$ cat config.mk
export PLATFORM = asap7
export DESIGN_NAME = seg_scan_decoder
export DESIGN_NICKNAME = d
export VERILOG_FILES = /design/src/rtl/seg_scan_decoder.sv
export SDC_FILE = /design/constraint.sdc
export NUM_CORES = 1
export LEC_CHECK = 0
export BUFFER_PORTS_ARGS = -buffer_cell BUFx2_ASAP7_75t_R
export CAP_MARGIN = 20
export CORE_UTILIZATION = 60
export CORNER = BC
export DETAILED_ROUTE_END_ITERATION = 8
export PLACE_DENSITY = 0.82
export SYNTH_ARGS = -nofsm -noshare
export SYNTH_HDL_FRONTEND = slang
export SYNTH_SLANG_ARGS = --single-unit
$ cat constraint.sdc
# times in ps, capacitances in fF
create_clock -name clk -period 250 [get_ports clk]
set_input_delay 37.5 -clock clk [delete_from_list [all_inputs] [get_ports clk]]
set_output_delay 37.5 -clock clk [all_outputs]
set_load 3 [all_outputs]
$ cat src/rtl/seg_scan_decoder.sv
// seg_scan_decoder: reads back the scanned four-digit seven-segment bus,
// debounces each dwell, decodes the lit pattern to a symbol code and
// publishes a full frame once every digit position has been captured.
module seg_scan_decoder #(
  parameter int STABLE_CYCLES = 4,
  parameter int TIMEOUT       = 500000
) (
  input  logic        clk,
  input  logic        rst,
  input  logic [3:0]  ssgAnode,
  input  logic [7:0]  ssg,
  output logic [15:0] digits,
  output logic [3:0]  dp,
  output logic [3:0]  seg_err,
  output logic        frame_valid,
  output logic        stall
);

  // The stability counter saturates one above the accept value, so the
  // accept value is reached exactly once per dwell.
  localparam int CW = $clog2(STABLE_CYCLES + 1);
  localparam int TW = $clog2(TIMEOUT + 1);
  localparam logic [CW-1:0] ACC_VAL = CW'(STABLE_CYCLES - 1);
  localparam logic [CW-1:0] SAT_VAL = CW'(STABLE_CYCLES);
  localparam logic [TW-1:0] TO_VAL  = TW'(TIMEOUT);

  logic [11:0]   hold;
  logic [11:0]   sample;
  logic [CW-1:0] stab_cnt;
  logic [CW-1:0] stab_next;
  logic [TW-1:0] idle_cnt;
  logic [TW-1:0] idle_next;
  logic [15:0]   slot_code;
  logic [3:0]    slot_dp;
  logic [3:0]    slot_err;
  logic [3:0]    seen;
  logic [3:0]    seen_with;
  logic [3:0]    pos_bit;
  logic [1:0]    pos;
  logic          single_low;
  logic          accept;
  logic          complete;
  logic          pending;
  logic [3:0]    dec_code;
  logic          dec_err;

  // Segment pattern (a..g, active-low) to symbol code; bit 4 flags an
  // undecodable pattern, which is reported as code C.
  function automatic logic [4:0] decode(input logic [6:0] pat);
    logic [4:0] r;
    case (pat)
      7'b0000001: r = 5'h00;
      7'b1001111: r = 5'h01;
      7'b0010010: r = 5'h02;
      7'b0000110: r = 5'h03;
      7'b1001100: r = 5'h04;
      7'b0100100: r = 5'h05;
      7'b0100000: r = 5'h06;
      7'b0001111: r = 5'h07;
      7'b0000000: r = 5'h08;
      7'b0000100: r = 5'h09;
      7'b1111110: r = 5'h0A;
      7'b1111010: r = 5'h0B;
      7'b0110000: r = 5'h0E;
      7'b1111111: r = 5'h0F;
      default:    r = 5'h1C;
    endcase
    return r;
  endfunction

  // Only a strobe with exactly one low bit names a digit position.
  always_comb begin
    single_low = 1'b1;
    pos        = 2'd0;
    case (ssgAnode)
      4'b1110: pos = 2'd0;
      4'b1101: pos = 2'd1;
      4'b1011: pos = 2'd2;
      4'b0111: pos = 2'd3;
      default: single_low = 1'b0;
    endcase
  end

  // Next-state of the stability filter and idle timer, plus the accept and
  // frame-completion decisions they drive.
  always_comb begin
    sample = {ssgAnode, ssg};
    if (sample != hold) begin
      stab_next = '0;
    end else if (stab_cnt == SAT_VAL) begin
      stab_next = stab_cnt;
    end else begin
      stab_next = stab_cnt + CW'(1);
    end
    accept    = single_low && (stab_next == ACC_VAL);
    pos_bit   = 4'b0001 << pos;
    seen_with = seen | pos_bit;
    complete  = accept && (seen_with == 4'hF);
    {dec_err, dec_code} = decode(ssg[7:1]);
    if (accept) begin
      idle_next = '0;
    end else if (idle_cnt == TO_VAL) begin
      idle_next = idle_cnt;
    end else begin
      idle_next = idle_cnt + TW'(1);
    end
  end

  // Filter state, slot capture, frame publication one edge after the
  // completing accept, and the stall timer.
  always_ff @(posedge clk) begin
    if (rst) begin
      hold        <= 12'hFFF;
      stab_cnt    <= '0;
      slot_code   <= 16'hFFFF;
      slot_dp     <= 4'h0;
      slot_err    <= 4'h0;
      seen        <= 4'h0;
      pending     <= 1'b0;
      digits      <= 16'hFFFF;
      dp          <= 4'h0;
      seg_err     <= 4'h0;
      frame_valid <= 1'b0;
      idle_cnt    <= '0;
      stall       <= 1'b0;
    end else begin
      hold        <= sample;
      stab_cnt    <= stab_next;
      frame_valid <= pending;
      pending     <= complete;
      if (pending) begin
        digits  <= slot_code;
        dp      <= slot_dp;
        seg_err <= slot_err;
      end
      if (accept) begin
        slot_code[{pos, 2'b00} +: 4] <= dec_code;
        slot_dp[pos]                 <= ~ssg[0];
        slot_err[pos]                <= dec_err;
        seen                         <= complete ? 4'h0 : seen_with;
      end
      idle_cnt <= idle_next;
      stall    <= (idle_next == TO_VAL);
    end
  end

endmodule

==> results.rst, run 1 <==
.. list-table::
   :header-rows: 1

   * - Metric
     - Value
   * - Status
     - completed
   * - Critical path peak fanout
     - 7
   * - Net switching fraction of the power
     - 0.251
   * - Net switching power of the design
     - 0.000234 W
   * - Number of setup violations in the final report
     - 0
   * - Number of global-route vias before repair
     - 3969
   * - Final design utilization
     - 0.663
   * - Post-CTS setup repair buffer count
     - 0
   * - Final number of hold-violating endpoints
     - 0
   * - Leading register cell type out of synthesis
     - DFFHQNx1
   * - Crit Path Category
     - flop to flop
   * - Part of the power in registers
     - 0.581
   * - Crit path required time
     - a little under 300 ps
   * - TritonCTS buffer count
     - 9
   * - Number of buffers on the longest clock path
     - 2
   * - Total power density per cell area
     - about 13000 mW/mm2
   * - Post-route DRC violation count
     - 0
   * - Maximum operating frequency
     - 4700 MHz
   * - Final setup TNS
     - 0 ps
   * - Distinct cells, synth
     - 37
   * - Half-perimeter wire length after placement
     - 786 um
   * - Min Clock Period, post-route
     - 213 ps
   * - Nature of the critical path startpoint
     - flop
   * - Y dimension of the die
     - 12.4 um
   * - Post-CTS sizing
     - 0
   * - Number of instances in the synthesized netlist
     - 505
   * - Type of destination of the critical path
     - flop
   * - Die area
     - ~150 um2
   * - Starting utilization of the core area
     - 0.612
   * - Worst-margin pin slew
     - about 83 ps
   * - Post-place setup slack
     - 18.6 ps
   * - Leakage power
     - 46.7 nW
   * - Insertion delay of the later-clocked pin in the worst-skew pair
     - 50 ps
   * - GP Congestion
     - 0.553
   * - Maximum number of pins on one net before global-route repair
     - 30
   * - Final antenna-violating net count
     - 0
   * - Drt wl/cell
     - 1.72 um
   * - Worst hold-check path type
     - primary input to flop
   * - Total of buffers placed on input and output ports
     - 39
   * - Global Route Usage Sum
     - 0.0878
   * - Leading cell type in the layout, fill and taps excluded
     - DFFHQNx1
   * - Routed wire length
     - approximately 1.1 mm
   * - Post-layout net count
     - 551
   * - Number of top-level pins
     - 40
   * - Slew Limit Headroom
     - 0.740
   * - Clock Sinks
     - 89
   * - Number of nets in the synthesized netlist
     - 519
   * - First-pass iteration count of the detailed router
     - 3
   * - Max cap viols
     - 0
   * - Max-slew violations
     - 0
   * - Average footprint of a synthesized cell
     - about 0.13 um2
   * - FF+latch count, synth
     - 89
   * - Unrepaired setup endpoints after global routing
     - false
   * - Vias per inst
     - 7.03
   * - Synthesis Warnings
     - 1
   * - Number of standard-cell rows in the floorplan
     - 38
   * - Root Buffer Master
     - BUFx2
   * - Final clock skew
     - 4.92 ps
   * - Int Power
     - 0.000698 W
   * - Die Wd
     - 12.4 um
   * - Number of vias in the routed layout
     - 4343
   * - CTS tree
     - done
   * - Async SR Flop Fraction
     - 0
   * - Placeable core area
     - 106 um2
   * - Summed instance area of the synthesized netlist
     - 65.1 um2
   * - Clock transition time at the flip-flop clock pins of the worst setup and hold paths
     - just over 30 ps
   * - DR iter-0 viols
     - 185
   * - Area growth from synthesis to final layout
     - 8.38%
   * - Logic gate share of total power
     - 0.076
   * - Global-route wire length before repair
     - 1.78 mm
   * - Arrival @ worst endpoint
     - 254 ps
   * - Clk pwr share
     - 0.343
   * - Overflow left after global routing
     - 0
   * - Top library cells by usage in the layout, fill and taps aside
     - 89 x DFFHQNx1, 70 x INVx1, 51 x AO21x1, 51 x BUFx2, 39 x NAND2x1
   * - Sequential-to-total area share from yosys stat
     - 0.399
   * - ANT cells
     - 0
   * - Post-layout worst setup margin
     - 37.3 ps
   * - H-tree levels
     - 3
   * - Layout cell share with drive strength beyond 1
     - 0.317
   * - Cts hold-fix bufs
     - 0
   * - Tcrit/Tclk final
     - 0.851
   * - Maximum ir drop on the vdd rail
     - 0.00490 V
[worst paths after layout]
kind	slack, ps	depth (start not counted)	end	start
max	37	5	idle_cnt[17]	idle_cnt[4]
min	6	2	hold[9]	ssgAnode[1]
max reg2reg	37	5	idle_cnt[17]	idle_cnt[4]
min reg2reg	44	2	digits[13]	slot_code[13]
[worst max-delay path, cell delays in order, from the launching register on]
cell      delay [ps]
DFFHQNx1          54
OR5x1             41
OR3x2             35
OR4x1             36
XNOR2x2           24
AND2x2            14
[power groups by stage]
stage,clock network (W),registers [W],logic (W)
floorplan,0,0.000562,0.0000615
global placement,0,0.000562,0.0000687
detailed placement,0,0.000563,0.0000699
CTS,0.000321,0.000541,0.0000700
global route,0.000337,0.000542,0.0000733
finish,0.000320,0.000541,0.0000706
[stage by stage]
step	std cells	instance area, um2	total power (W)	hold slack [ps]
floorplan	505	65.1	0.000624	42.7
global placement	601	68.8	0.000631	43.7
detailed placement	601	68.8	0.000632	44.5
CTS	617	70.4	0.000933	1.46
global route	618	70.5	0.000952	1.76
finish	618	70.5	0.000931	5.61
[synth_stat cells, drive strengths merged, types with 4 or more instances]
cell type | instances | share of area
DFFHQN | 89 | 0.40
INV | 70 | 0.047
AO21 | 51 | 0.069
NAND2 | 39 | 0.052
BUF | 32 | 0.039
AND2 | 29 | 0.039
AND3 | 22 | 0.030
OA211 | 19 | 0.034
OR3 | 19 | 0.026
XNOR2 | 19 | 0.048
OR2 | 17 | 0.023
OR4 | 15 | 0.024
NOR2 | 13 | 0.017
AND4 | 11 | 0.017
OAI21 | 9 | 0.016
NOR3 | 7 | 0.017
AO31 | 6 | 0.022
OA21 | 6 | 0.0094
OR5 | 5 | 0.0090
AND5 | 4 | 0.0072
XOR2 | 4 | 0.0099
[routing by layer]
metal / track usage / wire [um] / share of wire
M5: 0.0299 / 28 / 0.026
M2: 0.210 / 429 / 0.40
M4: 0.0224 / 90 / 0.085
M6: 0 / 0 / 0
M7: 0 / 0 / 0
M3: 0.168 / 515 / 0.48
[kinds of logic after synthesis]
family,after synthesis,share of synthesized area
AND/OR/NAND/NOR,182,0.264
XOR/XNOR,23,0.0576
flip-flops,89,0.399
buffers and inverters,102,0.0861
AO/OA/AOI/OAI,109,0.194
[area by class of cell]
class	count	area [um2]
clock buffer	13	1.36
fill	536	35.9
inverter	70	3.06
clock inverter	3	0.248
tap	76	2.22
multi-input combinational	314	33.5
sequential	89	26.0
timing repair buffer	53	4.17
[registers in the layout, indices dropped and copies added, names as in the netlist, 3 cells and up]
| signal | flops |
|---|---|
| stab_cnt | 3 |
| hold | 12 |
| slot_code | 16 |
| seen | 4 |
| seg_err | 4 |
| slot_dp | 4 |
| dp | 4 |
| slot_err | 4 |
| digits | 16 |
| idle_cnt | 19 |
No activity file was read; power rests on OpenSTA's default activity.
==> inputs of run 2 (changes only) <==
- CORE_ASPECT_RATIO: unset -> 0.9
- MAX_ROUTING_LAYER: unset -> M5
==> run 2 against run 1 <==
Against the previous run: sequential power is essentially flat; final area is 0.39% higher; register-to-register slack improved by 2 ps; sequential share of layout area shrank 0.14 points; worst hold slack got worse by 1.1 ps; critical path type unchanged; non-clock buffer count is 2 lower; critical path depth up 1.
==> results.rst, run 2 (synthesis results as in run 1) <==
.. list-table::
   :header-rows: 1

   * - Metric
     - Value
   * - Status
     - completed
   * - Number of top-level pins
     - 40 (unchanged)
   * - Placed cell count
     - 596 (-0.83%)
   * - Final non-filler cell total
     - 612 (-0.97%)
   * - Final setup TNS
     - 0 ps (unchanged)
   * - Post-CTS setup repair buffer count
     - 0 (unchanged)
   * - Min Clock Period, post-route
     - 210 ps (-2.30 ps)
   * - Number of standard-cell rows in the floorplan
     - 36 (-5.3%)
   * - Vias per inst
     - 6.92 (-1.6%)
   * - Number of buffers on the longest clock path
     - 2 (unchanged)
   * - Post-route DRC violation count
     - 0 (unchanged)
   * - GP Congestion
     - 0.575 (+4.1%)
   * - CTS tree
     - done
   * - Worst hold margin
     - 4.51 ps (-1.10 ps)
   * - Tcrit/Tclk final
     - 0.842 (-0.00921)
   * - Post-place setup slack
     - 18.6 ps (-0.0535 ps)
   * - Crit Path Category
     - flop to flop
   * - Area growth from synthesis to final layout
     - 8.81%
   * - Max cap viols
     - 0 (unchanged)
   * - Worst hold-check path type
     - primary input to flop
   * - Drt wl/cell
     - 1.65 um (-4.1%)
   * - Post-layout worst setup margin
     - 39.6 ps (+2.30 ps)
   * - Leakage power
     - 46.9 nW (+0.32%)
   * - Maximum number of pins on one net before global-route repair
     - 33 (+10%)
   * - Placeable core area
     - 106 um2 (-0.33%)
   * - Cell count along the critical path
     - 6 (+1)
   * - Y dimension of the die
     - 11.9 um (-4.3%)
   * - CP Cell Sequence
     - OR5x1 -> BUFx3 -> NOR3x1 -> AO21x1 -> AND4x1 -> AND4x1
   * - First-pass iteration count of the detailed router
     - 4 (+1)
   * - Startpoint of the worst setup timing path
     - idle_cnt[4]
   * - H-tree levels
     - 3 (unchanged)
   * - Unrepaired setup endpoints after global routing
     - false
   * - Final antenna-violating net count
     - 0 (unchanged)
   * - Cts hold-fix bufs
     - 0 (unchanged)
   * - Number of global-route vias before repair
     - 3956 (-0.33%)
   * - Worst-margin pin slew
     - 84.7 ps (+1.66 ps)
   * - Standard cell with the maximum stage delay on the critical path
     - DFFHQNx1
   * - Critical path peak fanout
     - 8 (+1)
   * - Post-CTS sizing
     - 0 (unchanged)
   * - Overflow left after global routing
     - 0 (unchanged)
   * - Max-slew violations
     - 0 (unchanged)
   * - Clock Sinks
     - 89 (unchanged)
   * - Root Buffer Master
     - BUFx4
   * - Starting utilization of the core area
     - 0.614 (+0.00202)
   * - Buffers plus inverters on the worst setup path
     - 1 (+1)
   * - Leading cell type in the layout, fill and taps excluded
     - DFFHQNx1
   * - CP endpoint
     - stall
   * - Total of buffers placed on input and output ports
     - 39 (unchanged)
   * - Startpoint of the worst register-to-register path
     - idle_cnt[4]
   * - Number of flip-flops under the largest register name
     - 19 (unchanged)
   * - Global Route Usage Sum
     - 0.111 (+0.0227)
   * - Crit path required time
     - 291 ps (about the same)
   * - Delay of the slowest cell on the worst path
     - 52 ps (-2 ps)
   * - Total power density per cell area
     - 13800 mW/mm2 (+4.4%)
   * - R2R setup slack
     - 40 ps (+2 ps)
   * - Clock transition time at the flip-flop clock pins of the worst setup and hold paths
     - 21 ps (-9 ps)
   * - Nature of the critical path startpoint
     - flop
   * - Largest reg by FF count
     - idle_cnt
   * - Global-route wire length before repair
     - 1.71 mm (-3.8%)
   * - Layout cell share with drive strength beyond 1
     - 0.315 (-0.00253)
   * - Capturing point of the worst reg2reg path
     - stall
   * - ANT cells
     - 0 (unchanged)
   * - Type of destination of the critical path
     - flop
   * - Maximum operating frequency
     - 4750 MHz (+1.1%)
   * - Half-perimeter wire length after placement
     - 765 um (-2.6%)
   * - Cell type with the highest occurrence count on the critical path
     - AND4x1
   * - Routed wire length
     - 1.01 mm (-5.1%)
   * - Insertion delay of the later-clocked pin in the worst-skew pair
     - 49 ps (about the same)
   * - Footprint of the multi-input gates
     - 33.5 um2 (unchanged)
   * - Maximum ir drop on the vdd rail
     - 0.00675 V (+38%)
   * - Post-layout net count
     - 549 (-0.36%)
   * - Final clock skew
     - 3.54 ps (-1.38 ps)
   * - Top delay family on crit path
     - simple AND/OR/NAND/NOR gates
   * - FILL cells
     - 534 (-0.37%)
   * - Arrival @ worst endpoint
     - 251 ps (-3 ps)
   * - Die Wd
     - 13.0 um (+4.5%)
   * - Hold path start
     - ssg[0]
   * - Final number of hold-violating endpoints
     - 0 (unchanged)
   * - Slew Limit Headroom
     - 0.735 (-0.00517)
   * - Number of cells traversed by the worst register-to-register path
     - 6 (+1)
   * - Number of vias in the routed layout
     - 4232 (-2.6%)
   * - Largest registers
     - idle_cnt (19), digits (16), slot_code (16)
   * - Top library cells by usage in the layout, fill and taps aside
     - 89 x DFFHQNx1, 70 x INVx1, 51 x AO21x1
   * - Footprint of the flip-flops and latches
     - 26.0 um2 (unchanged)
   * - TritonCTS buffer count
     - 9 (unchanged)
   * - DR iter-0 viols
     - 101 (-45%)
   * - Die area
     - 154 um2 (about the same)
   * - Number of setup violations in the final report
     - 0 (unchanged)
   * - Tot Pwr
     - 0.000976 W (+4.8%)
run 2: worst min path at each step:
stage,endpoint,cells past startpoint
finish,hold[0],2
global route,hold[0],2
CTS,hold[0],2
detailed placement,digits[8],2
global placement,digits[10],2
floorplan,hold[0],1
run 2: power by group:
part	internal (W)	total [W]	leakage [nW]	switching, W
Sequential	0.000536	0.000540	13.0	0.00000430
Combinational	0.0000316	0.0000700	32.2	0.0000384
Clock	0.000170	0.000366	1.59	0.000196
run 2: routing by layer:
metal / up-vias / wire [um] / global-route usage
M7: - / 0 / -
M6: 0 / 0 / -
M5: 0 / 24 / 0.0221
M4: 24 / 94 / 0.0331
M3: 197 / 464 / 0.161
M2: 2257 / 427 / 0.199
M1: 1754 / - / -
run 2: final cells by class:
| cell class | count | area share |
|---|---|---|
| clock buffers | 13 | 0.0229 |
| repair buffers | 51 | 0.0566 |
| inverters | 70 | 0.0433 |
| flip-flops and latches | 89 | 0.367 |
| multi-input cells | 314 | 0.473 |
| well taps | 72 | 0.0297 |
| clock inverters | 3 | 0.00762 |
run 2: stage by stage:
step                       util  area (um2)
after CTS                 0.668        70.8
after floorplan               -        65.1
after global routing      0.668        70.8
after global placement    0.647        68.6
final                     0.668        70.8
after detailed placement  0.647        68.6
==> inputs of run 3 (changes only) <==
- ABC_AREA: unset -> 1
- clock period: 250 -> 220 ps (I/O delays scaled with it)
==> run 3 against run 2 <==
Against the previous run: sequential power increased by 14%; global-route usage grew 0.22 points; power grew 21%; critical endpoint is now seen[1]; non-clock buffer count up 19; final cell count rose by 5.1%; setup slack worse by 27 ps; largest power group unchanged; register-to-register slack worse by 27 ps; largest cell class unchanged; maximum frequency up 1.4%; area after synthesis decreased by 0.56%; critical path depth rose by 3; synthesized cell count down 0.59%.
==> results.rst, run 3 <==
.. list-table::
   :header-rows: 1

   * - Metric
     - Value
   * - Global-route wire length before repair
     - 1.73 mm (+1.0%)
   * - Average footprint of a synthesized cell
     - 0.129 um2 (about the same)
   * - Die Wd
     - 12.9 um (-0.24%)
   * - Number of buffers on the longest clock path
     - 2 (unchanged)
   * - Cts hold-fix bufs
     - 1 (+1)
   * - Post-CTS sizing
     - 0 (unchanged)
   * - DR iter-0 viols
     - 66 (-35%)
   * - ANT cells
     - 0 (unchanged)
   * - Total of buffers placed on input and output ports
     - 39 (unchanged)
   * - Number of stages on the worst hold path
     - 3 (+1)
   * - Leakage power
     - 47.2 nW (+0.67%)
   * - Maximum ir drop on the vdd rail
     - 0.00842 V (+25%)
   * - Placeable core area
     - 106 um2 (unchanged)
   * - Worst-margin pin slew
     - 114 ps (+29.6 ps)
   * - Maximum number of pins on one net before global-route repair
     - 42 (+27%)
   * - Starting utilization of the core area
     - 0.610 (-0.00344)
   * - Status
     - completed
   * - Min Clock Period, post-route
     - 207 ps (-2.97 ps)
   * - Global Route Usage Sum
     - 0.113 (+0.00216)
   * - Hold path start
     - ssgAnode[0]
   * - Maximum operating frequency
     - 4820 MHz (+1.4%)
   * - Most numerous cell types in the synthesized netlist
     - 89 x DFFHQNx1, 73 x INVx1, 72 x AO21x1
   * - Unrepaired setup endpoints after global routing
     - false
   * - FF+latch count, synth
     - 89 (unchanged)
   * - Final number of hold-violating endpoints
     - 0 (unchanged)
   * - Arrival @ worst endpoint
     - 244 ps (-7 ps)
   * - Summed instance area of the synthesized netlist
     - 64.7 um2 (-0.56%)
   * - Startpoint of the worst setup timing path
     - hold[0]
   * - Leading register cell type out of synthesis
     - DFFHQNx1
   * - Critical path peak fanout
     - 5 (-3)
   * - Crit path required time
     - 257 ps (-34 ps)
   * - Placed cell count
     - 627 (+5.2%)
   * - Synthesis Warnings
     - 1 (unchanged)
   * - Number of global-route vias before repair
     - 3924 (-0.81%)
   * - Number of nets in the synthesized netlist
     - 516 (-0.58%)
   * - Insertion delay of the later-clocked pin in the worst-skew pair
     - 48 ps (about the same)
   * - Routed wire length
     - 1.02 mm (+1.2%)
   * - R2R setup slack
     - 13 ps (-27 ps)
   * - Startpoint of the worst register-to-register path
     - hold[0]
   * - Crit Path Category
     - flop to flop
   * - Top layer in use
     - M5
   * - Root Buffer Master
     - BUFx4
   * - Clock Sinks
     - 89 (unchanged)
   * - Leading cell type in the layout, fill and taps excluded
     - DFFHQNx1
   * - Post-route DRC violation count
     - 0 (unchanged)
   * - Max-slew violations
     - 0 (unchanged)
   * - Cell with the most instances after synthesis
     - DFFHQNx1
   * - Final clock skew
     - 3.13 ps (-0.412 ps)
   * - TritonCTS buffer count
     - 9 (unchanged)
   * - Number of instances in the synthesized netlist
     - 502 (-0.59%)
   * - First-pass iteration count of the detailed router
     - 3 (-1)
   * - Half-perimeter wire length after placement
     - 793 um (+3.6%)
   * - Total power density per cell area
     - 16100 mW/mm2 (+17%)
   * - Number of top-level pins
     - 40 (unchanged)
   * - Final antenna-violating net count
     - 0 (unchanged)
   * - Largest reg by FF count
     - idle_cnt
   * - M4 routed wirelength
     - 69 um (-27%)
   * - Async SR Flop Fraction
     - 0 (unchanged)
   * - Slew Limit Headroom
     - 0.643 (-0.0924)
   * - H-tree levels
     - 3 (unchanged)
   * - Library cell with the largest summed area after synthesis
     - DFFHQNx1
   * - GP Congestion
     - 0.576 (+0.16%)
   * - Area growth from synthesis to final layout
     - 13.4%
   * - Final design utilization
     - 0.692 (+0.0241)
   * - DR WL M3
     - 503 um (+8.4%)
   * - Clock transition time at the flip-flop clock pins of the worst setup and hold paths
     - 19 ps (-2 ps)
   * - Die area
     - 153 um2 (-0.47%)
   * - Drt wl/cell
     - 1.59 um (-3.7%)
   * - Vias per inst
     - 6.29 (-9.0%)
   * - Final non-filler cell total
     - 643 (+5.1%)
   * - Post-layout net count
     - 581 (+5.8%)
   * - CTS tree
     - done
   * - Total routed wire length on the M2 layer
     - 418 um (-2.1%)
   * - Type of destination of the critical path
     - flop
   * - Number of flip-flops under the largest register name
     - 19 (unchanged)
   * - Tcrit/Tclk final
     - 0.943 (+0.101)
   * - Final setup TNS
     - 0 ps (unchanged)
   * - Number of standard-cell rows in the floorplan
     - 36 (unchanged)
   * - FILL cells
     - 540 (+1.1%)
   * - Proportion of netlist area held by the largest area contributor
     - 0.401 (+0.00225)
   * - Max cap viols
     - 0 (unchanged)
   * - Overflow left after global routing
     - 0 (unchanged)
   * - Endpoint of the worst hold-timing path
     - hold[8]
   * - Worst hold-check path type
     - primary input to flop
   * - Sequential-to-total area share from yosys stat
     - 0.401 (+0.00225)
   * - Nature of the critical path startpoint
     - flop
   * - Layout cell share with drive strength beyond 1
     - 0.270 (-0.0451)
   * - Number of vias in the routed layout
     - 4046 (-4.4%)
   * - Top post-synthesis cells by area
     - DFFHQNx1 40%, AO21x1 9.7%, NOR2x1 7.4%
   * - Capturing point of the worst reg2reg path
     - seen[1]
   * - Largest registers
     - idle_cnt (19), digits (16), slot_code (16)
   * - Number of setup violations in the final report
     - 0 (unchanged)
   * - Post-CTS setup repair buffer count
     - 0 (unchanged)
   * - Top library cells by usage in the layout, fill and taps aside
     - 89 x DFFHQNx1, 73 x INVx1, 72 x AO21x1
   * - Y dimension of the die
     - 11.9 um (-0.23%)
   * - Number of cells traversed by the worst register-to-register path
     - 9 (+3)
   * - Distinct cells, synth
     - 30 (-19%)
[run 3: cell count changes in the layout (fill, tap and decap cells not counted), moves of 9 or more]
cell     delta
NOR2x1     +42
OR4x1      -14
OA211x2    -18
AO21x1     +21
AOI21x1    +23
BUFx3      +16
AND2x2     -13
OR2x2      -14
NAND3x1     +9
XOR2x2     +16
OR3x1      -17
[run 3: worst max-delay path by stage]
| stage | slack, ps | to | depth (start not counted) |
|---|---|---|---|
| 2_1_floorplan | 10 | stall | 9 |
| 3_3_place_gp | 6 | slot_code[12] | 11 |
| 3_5_place_dp | 5 | slot_code[12] | 11 |
| 4_1_cts | 12 | seen[0] | 9 |
| 5_1_grt | 0.7 | seen[1] | 9 |
| 6_report | 13 | seen[1] | 9 |
[run 3: cell type report]
type / instances / area, um2 / area share
Sequential cell: 89 / 26.0 / 0.354
Inverter: 77 / 3.46 / 0.0471
Timing Repair Buffer: 70 / 5.77 / 0.0787
Clock inverter: 3 / 0.219 / 0.00298
Clock buffer: 12 / 1.87 / 0.0254
Tap cell: 72 / 2.10 / 0.0286
Multi-Input combinational cell: 320 / 34.0 / 0.463
[run 3: metrics by stage]
step	setup slack, ps	hold WS, ps	cell area [um2]	power, W
CTS	12.4	2.64	73.3	0.00118
global route	0.662	1.67	73.3	0.00121
floorplan	10.3	32.9	64.7	0.000733
global placement	5.66	35.2	71.2	0.000760
finish	12.6	3.41	73.3	0.00118
detailed placement	4.56	35.4	71.2	0.000761
[run 3: per-layer routing]
layer | track usage | vias to the layer above
M7 | - | -
M6 | - | 0
M5 | 0.0287 | 0
M4 | 0.0184 | 35
M3 | 0.175 | 165
M2 | 0.200 | 2130
M1 | - | 1716
[run 3: kinds of logic (layout without fill, tap and decap cells)]
kind of cell,after synthesis,in the layout,share of synthesized area
and+or+nand+nor,167,167,0.257
AOI/OAI and AO/OA,122,122,0.191
buffers and inverters,93,162,0.0737
DFF,89,89,0.401
xor gates and xnor gates,31,31,0.0771
[run 3: worst max-delay path: stages (launching register included)]
cell	delay, ps
DFFHQNx1	44
XOR2x2	24
NAND2x1	11
NOR2x1	14
NAND3x2	15
NOR2x2	20
BUFx6f	19
NAND2x1	13
NAND2x1	19
AOI21x1	14
[run 3: power by group]
| group | internal, W | total (W) | switching, W |
|---|---|---|---|
| Sequential | 0.000610 | 0.000614 | 0.00000463 |
| Combinational | 0.0000556 | 0.000123 | 0.0000668 |
| Clock | 0.000231 | 0.000444 | 0.000213 |
